--- src/rtl/cdr_frame_sync_if.sv ---
// cdr_frame_sync_if: bit-stream input and aligned-byte output bundle of the
// CDR frame synchroniser.
//   bit_en       baud strobe from the CDR
//   bit_in       recovered hard-decision bit, qualified by bit_en
//   resync       synchronous force-to-HUNT
//   byte_out     last completed payload byte, MSB = first received bit
//   byte_valid   one-cycle pulse when byte_out updates
//   frame_start  pulse with byte_valid for payload byte 0
//   locked       high in LOCKED
//   state        0 = HUNT, 1 = VERIFY, 2 = LOCKED
//   sync_err_cnt saturating count of sync misses while LOCKED
// master = bit-stream source / byte sink, slave = the synchroniser.
interface cdr_frame_sync_if;
    logic       bit_en;
    logic       bit_in;
    logic       resync;
    logic [7:0] byte_out;
    logic       byte_valid;
    logic       frame_start;
    logic       locked;
    logic [1:0] state;
    logic [7:0] sync_err_cnt;

    modport master (
        output bit_en, bit_in, resync,
        input  byte_out, byte_valid, frame_start, locked, state, sync_err_cnt
    );

    modport slave (
        input  bit_en, bit_in, resync,
        output byte_out, byte_valid, frame_start, locked, state, sync_err_cnt
    );
endinterface

--- src/rtl/cdr_frame_sync.sv ---
// cdr_frame_sync: hunts for SYNC_WORD in the recovered bit stream, confirms
// alignment over LOCK_CNT consecutive frames, then delivers aligned payload
// bytes. Drops lock after MISS_MAX consecutive sync misses.
// Ports:
//   clk    system clock
//   rst_n  asynchronous active-low reset
//   bus    cdr_frame_sync_if.slave (bit stream in, bytes/status out)
module cdr_frame_sync #(
    parameter logic [15:0] SYNC_WORD   = 16'hF628,
    parameter int unsigned FRAME_BYTES = 8,
    parameter int unsigned LOCK_CNT    = 2,
    parameter int unsigned MISS_MAX    = 3
) (
    input  logic              clk,
    input  logic              rst_n,
    cdr_frame_sync_if.slave   bus
);
    localparam logic [1:0] ST_HUNT   = 2'd0;
    localparam logic [1:0] ST_VERIFY = 2'd1;
    localparam logic [1:0] ST_LOCKED = 2'd2;

    localparam int unsigned PAY_BITS = 8 * FRAME_BYTES;
    localparam logic [8:0]  PAY_LIM  = 9'(PAY_BITS);
    localparam logic [8:0]  CHK_POS  = 9'(PAY_BITS + 15);

    // Only 15 bits of history are stored: the 16th bit of every comparison
    // is the incoming bit itself.
    logic [14:0] sr_q, sr_d;
    logic [8:0]  bit_cnt_q, bit_cnt_d;
    logic [2:0]  match_cnt_q, match_cnt_d;
    logic [2:0]  miss_cnt_q, miss_cnt_d;
    logic [1:0]  state_q, state_d;
    logic [7:0]  byte_out_q, byte_out_d;
    logic        byte_valid_q, byte_valid_d;
    logic        frame_start_q, frame_start_d;
    logic        locked_q, locked_d;
    logic [7:0]  sync_err_cnt_q, sync_err_cnt_d;

    logic [15:0] nxt;
    logic        match;
    logic        at_check;
    logic [2:0]  match_inc;
    logic [2:0]  miss_inc;

    assign nxt       = {sr_q, bus.bit_in};
    assign match     = (nxt == SYNC_WORD);
    assign at_check  = (bit_cnt_q == CHK_POS);
    assign match_inc = match_cnt_q + 3'd1;
    assign miss_inc  = miss_cnt_q + 3'd1;

    always_comb begin
        sr_d           = sr_q;
        bit_cnt_d      = bit_cnt_q;
        match_cnt_d    = match_cnt_q;
        miss_cnt_d     = miss_cnt_q;
        state_d        = state_q;
        byte_out_d     = byte_out_q;
        byte_valid_d   = 1'b0;
        frame_start_d  = 1'b0;
        sync_err_cnt_d = sync_err_cnt_q;

        if (bus.resync) begin
            state_d     = ST_HUNT;
            bit_cnt_d   = '0;
            match_cnt_d = '0;
            miss_cnt_d  = '0;
            if (bus.bit_en) sr_d = nxt[14:0];
        end else if (bus.bit_en) begin
            sr_d = nxt[14:0];
            case (state_q)
                ST_HUNT: begin
                    if (match) begin
                        state_d     = ST_VERIFY;
                        bit_cnt_d   = '0;
                        match_cnt_d = 3'd1;
                    end
                end
                ST_VERIFY: begin
                    if (at_check) begin
                        bit_cnt_d = '0;
                        if (match) begin
                            match_cnt_d = match_inc;
                            if (match_inc == 3'(LOCK_CNT)) begin
                                state_d    = ST_LOCKED;
                                miss_cnt_d = '0;
                            end
                        end else begin
                            state_d     = ST_HUNT;
                            match_cnt_d = '0;
                        end
                    end else begin
                        bit_cnt_d = bit_cnt_q + 9'd1;
                    end
                end
                ST_LOCKED: begin
                    if (bit_cnt_q < PAY_LIM && bit_cnt_q[2:0] == 3'd7) begin
                        byte_out_d    = nxt[7:0];
                        byte_valid_d  = 1'b1;
                        frame_start_d = (bit_cnt_q == 9'd7);
                    end
                    if (at_check) begin
                        bit_cnt_d = '0;
                        if (match) begin
                            miss_cnt_d = '0;
                        end else begin
                            if (sync_err_cnt_q != 8'hFF)
                                sync_err_cnt_d = sync_err_cnt_q + 8'd1;
                            if (miss_inc == 3'(MISS_MAX)) begin
                                state_d     = ST_HUNT;
                                miss_cnt_d  = '0;
                                match_cnt_d = '0;
                            end else begin
                                miss_cnt_d = miss_inc;
                            end
                        end
                    end else begin
                        bit_cnt_d = bit_cnt_q + 9'd1;
                    end
                end
                default: state_d = ST_HUNT;
            endcase
        end

        locked_d = (state_d == ST_LOCKED);
    end

    always_ff @(posedge clk or negedge rst_n) begin
        if (!rst_n) begin
            sr_q           <= '0;
            bit_cnt_q      <= '0;
            match_cnt_q    <= '0;
            miss_cnt_q     <= '0;
            state_q        <= ST_HUNT;
            byte_out_q     <= '0;
            byte_valid_q   <= 1'b0;
            frame_start_q  <= 1'b0;
            locked_q       <= 1'b0;
            sync_err_cnt_q <= '0;
        end else begin
            sr_q           <= sr_d;
            bit_cnt_q      <= bit_cnt_d;
            match_cnt_q    <= match_cnt_d;
            miss_cnt_q     <= miss_cnt_d;
            state_q        <= state_d;
            byte_out_q     <= byte_out_d;
            byte_valid_q   <= byte_valid_d;
            frame_start_q  <= frame_start_d;
            locked_q       <= locked_d;
            sync_err_cnt_q <= sync_err_cnt_d;
        end
    end

    assign bus.byte_out     = byte_out_q;
    assign bus.byte_valid   = byte_valid_q;
    assign bus.frame_start  = frame_start_q;
    assign bus.locked       = locked_q;
    assign bus.state        = state_q;
    assign bus.sync_err_cnt = sync_err_cnt_q;
endmodule
--- src/flat_wrapper.sv ---
// flat-port wrapper written by rule: the top's interface ports become plain ports
module cdr_frame_sync_flat 
#(
    parameter logic [15:0] SYNC_WORD   = 16'hF628,
    parameter int unsigned FRAME_BYTES = 8,
    parameter int unsigned LOCK_CNT    = 2,
    parameter int unsigned MISS_MAX    = 3
)
  (clk, rst_n, bus_bit_en, bus_bit_in, bus_resync, bus_byte_out, bus_byte_valid, bus_frame_start, bus_locked, bus_state, bus_sync_err_cnt);
  cdr_frame_sync_if bus_i ();
  input  logic clk;
  input  logic rst_n;
  input wire logic [$bits(bus_i.bit_en)-1:0] bus_bit_en;
  input wire logic [$bits(bus_i.bit_in)-1:0] bus_bit_in;
  input wire logic [$bits(bus_i.resync)-1:0] bus_resync;
  output wire logic [$bits(bus_i.byte_out)-1:0] bus_byte_out;
  output wire logic [$bits(bus_i.byte_valid)-1:0] bus_byte_valid;
  output wire logic [$bits(bus_i.frame_start)-1:0] bus_frame_start;
  output wire logic [$bits(bus_i.locked)-1:0] bus_locked;
  output wire logic [$bits(bus_i.state)-1:0] bus_state;
  output wire logic [$bits(bus_i.sync_err_cnt)-1:0] bus_sync_err_cnt;
  assign bus_i.bit_en = bus_bit_en;
  assign bus_i.bit_in = bus_bit_in;
  assign bus_i.resync = bus_resync;
  assign bus_byte_out = bus_i.byte_out;
  assign bus_byte_valid = bus_i.byte_valid;
  assign bus_frame_start = bus_i.frame_start;
  assign bus_locked = bus_i.locked;
  assign bus_state = bus_i.state;
  assign bus_sync_err_cnt = bus_i.sync_err_cnt;
  cdr_frame_sync #(.SYNC_WORD(SYNC_WORD), .FRAME_BYTES(FRAME_BYTES), .LOCK_CNT(LOCK_CNT), .MISS_MAX(MISS_MAX)) u_core (.clk(clk), .rst_n(rst_n), .bus(bus_i));
endmodule
--- config.mk ---
export PLATFORM = ihp-sg13g2
export DESIGN_NAME = cdr_frame_sync_flat
export DESIGN_NICKNAME = d
export VERILOG_FILES = /design/src/rtl/cdr_frame_sync_if.sv /design/src/rtl/cdr_frame_sync.sv /design/src/flat_wrapper.sv
export SDC_FILE = /design/constraint.sdc
export NUM_CORES = 1
export LEC_CHECK = 0
export ABC_AREA = 1
export BUFFER_PORTS_ARGS = -buffer_cell sg13g2_buf_2
export CAP_MARGIN = 20
export CORE_ASPECT_RATIO = 0.5
export CORE_MARGIN = 20
export CORE_UTILIZATION = 55
export CTS_CLUSTER_SIZE = 8
export DETAILED_ROUTE_END_ITERATION = 7
export GPL_TIMING_DRIVEN = 0
export PLACE_DENSITY_LB_ADDON = 0.1
export SLEW_MARGIN = 30
export SYNTH_ARGS = -nofsm -noshare
export SYNTH_HDL_FRONTEND = slang
export SYNTH_SLANG_ARGS = --single-unit
--- constraint.sdc ---
create_clock -name clk -period 1.86 [get_ports clk]
set_clock_uncertainty 0.1 [all_clocks]
set_input_delay 0.186 -clock clk [delete_from_list [all_inputs] [get_ports clk]]
set_output_delay 0.186 -clock clk [all_outputs]
set_load 0.05 [all_outputs]
==> results.ini <==
[sta]
rsz0062_at_grt=no
period_needed_ns=1.480
final_hold_viol_count=0
fin_setup_tns_ns=0
setup_violations=0
tightest_slew_ns=0.2684
finalMaxSlewViolations=0
max_freq_ghz=0.6759
drv_fanout=0
fin_crit_sh=0.7954
hold_ws_ns=0.02932
slew_headroom=0.8930

[die]
die_area_sq_um=17740
rows=16
die_x_um=169.4
io_pins=26
core_area_sq_um=7809
die_h_um=104.7
initial_utilization=0.5899
taps=0

[final_layout]
finish.instance_area_sq_um=5077
drive_above_1_share=0.1339
layout_common_cells=nand2_1, dfrbpq_1, inv_1
syn_to_final_growth_pct=10.20
final_common_cell=nand2_1
antenna_cells=0
nNetsFinal=368

[power_and_ir_drop]
cellPowerDensity_nw_per_um2=413.7
pwr-share-seq=0.744
p_sw_frac=0.1619
switchingPower_w=0.0003400
p_leak_nw=185.7
p_comb_frac=0.052
power_w=0.002100
irDropWorstVdd_mv=4.634
p_int_w=0.001760
p_clk_frac=0.203

[drt]
final_antenna_net_count=0
wl_per_cell_um=21.05
vias_per_cell=5.861
remaining_drc_errors=0
drt-total-wl_um=7706
drt-initial-drc-count=128
via_count=2145
first_pass_iters=4

[clock_tree]
cts_buffers=9
htreeDepth=3
cts_resized=0
holdBufCountCts=0
post-cts-setup-buffers=0
clk_pin_slew_worst_paths_ns=0.05
cts_buffer_depth=2
clock-sinks=51
cts_root_buf=buf_4
clk_latency_ns=0.23
cts_tree=done

[grt]
grt_overflow=0
grt_max_degree=9
grt_pass1_vias=2183
grt_first_pass_wirelength_um=13030
grt.total_usage=0.06339
antenna_found_initial=0

[critical_path]
cp.arrival_ns=1.48
startpoint_type=register
critical_path_buf_inv_count=4
path_max_fanout=8
cp-end-kind=register
path_cells=nand2_2 -> nor2_1 -> inv_1 -> nor4_1 -> nand2_1 -> buf_1 -> buf_2 -> buf_1 -> o21ai_1
slowest_delay_ns=0.21
crit_top_cell=buf_1
worstSetupPathType=register to register
crit_family=buffers and inverters
crit_path_top_delay_cell=dfrbpq_1
critical_path_required_ns=1.86

[logic_synthesis]
yosysTopAreaCellShare=0.5423
synth.largest_area_cell=dfrbpq_1
syn_nets=320
synthTopCellsByArea=dfrbpq_1, nand2_1, nor2_1, o21ai_1, inv_1
syn_inst=315
syn_area_per_cell_sq_um=14.62
synth_cell_types=22
ys_seq_area_frac=0.5423
ys_seq_elements=51
yosysWarnings=1
netlist_area_sq_um=4607

[run]
maxCapViolations=0

[placed_design]
gp_congestion=0.4785
place_area_sq_um=4919
port_buffers=24
dp_hpwl_um=6005

[min_path]
hold_path.class=input port to register

[run_status]
outcome=complete, no violations

-- flip-flops by register name, summed over array words and instances (netlist names) --
name,count
u_core.sr_q,15
u_core.bit_cnt_q,9
u_core.bus.byte_out,8
u_core.bus.sync_err_cnt,8
u_core.match_cnt_q,3
u_core.miss_cnt_q,3
u_core.bus.state,2
u_core.bus.byte_valid,1
u_core.bus.frame_start,1
u_core.bus.locked,1
-- worst min-delay path, delay by kind of cell --
family / cells / cell delay [ns]
AOI/OAI and AO/OA: 1 / 0.05
buffers and inverters: 1 / 0.06
and+or+nand+nor: 1 / 0.03
-- metrics by stage --
stage / setup slack [ns] / utilization / instances
after floorplan: 0.4765 / - / 315
after global placement: 0.4028 / 0.6178 / 339
after detailed placement: 0.3547 / 0.6299 / 352
after CTS: 0.3383 / 0.6501 / 366
after global routing: 0.1970 / 0.6501 / 366
final: 0.3805 / 0.6501 / 366
-- final timing paths --
| kind | startpoint | to | slack, ns | cells past startpoint |
|---|---|---|---|---|
| max | u_core.bit_cnt_q[1] | u_core.bus.byte_out[1] | 0.38 | 9 |
| max in group asynchronous | rst_n | u_core.sr_q[2] | 0.86 | 4 |
| min reg2reg | u_core.bus.byte_out[2] | u_core.bus.byte_out[2] | 0.19 | 2 |
| min | bus_bit_in | u_core.sr_q[0] | 0.03 | 3 |
| max reg2reg | u_core.bit_cnt_q[1] | u_core.bus.byte_out[1] | 0.38 | 9 |
| min in group asynchronous | rst_n | u_core.match_cnt_q[0] | 0.16 | 2 |
-- logic make-up (layout without fill, tap and decap cells) --
| family | count (synthesis) | after routing | share of synthesized area |
|---|---|---|---|
| AND/OR/NAND/NOR | 163 | 163 | 0.2852 |
| flip-flops | 51 | 51 | 0.5423 |
| buffers and inverters | 48 | 99 | 0.05987 |
| AO/OA/AOI/OAI | 47 | 47 | 0.09373 |
| XOR/XNOR | 6 | 6 | 0.01891 |
-- layout make-up --
| class | instances | area (sq um) |
|---|---|---|
| Timing Repair Buffer | 37 | 312.1 |
| Sequential cell | 51 | 2498 |
| Clock buffer | 9 | 130.6 |
| Buffer | 5 | 38.10 |
| Fill cell | 428 | 2732 |
| Inverter | 43 | 237.7 |
| Clock inverter | 5 | 27.22 |
| Multi-Input combinational cell | 216 | 1833 |
-- metal layers --
metal / share of wire / up-vias / track usage / wire [um]
Metal5: 0 / - / 0 / 0
Metal4: 0.024 / 0 / 0 / 186
Metal3: 0.42 / 44 / 0.09532 / 3274
Metal2: 0.55 / 969 / 0.1682 / 4245
Metal1: - / 1132 / - / -
-- power by group through the flow --
stage / registers, W / logic [W] / clock network (W)
floorplan: 0.00158 / 0.0000685 / 0
global placement: 0.00158 / 0.0000992 / 0
detailed placement: 0.00158 / 0.000109 / 0
CTS: 0.00156 / 0.000110 / 0.000441
global route: 0.00157 / 0.000128 / 0.000475
finish: 0.00156 / 0.000110 / 0.000427
-- cells in the mapped netlist --
cell,number
or2_1,5
a21o_1,1
nor3_1,12
nor2b_1,3
nor3_2,3
nor2_1,41
buf_2,1
nand2_2,6
a22oi_1,1
xnor2_1,5
nand2_1,73
nor2_2,4
inv_2,2
xor2_1,1
a21oi_1,18
buf_1,4
o21ai_1,27
inv_1,41
nand2b_1,5
nand3_1,10
dfrbpq_1,51
nor4_1,1
No activity file was read; power rests on OpenSTA's default activity.
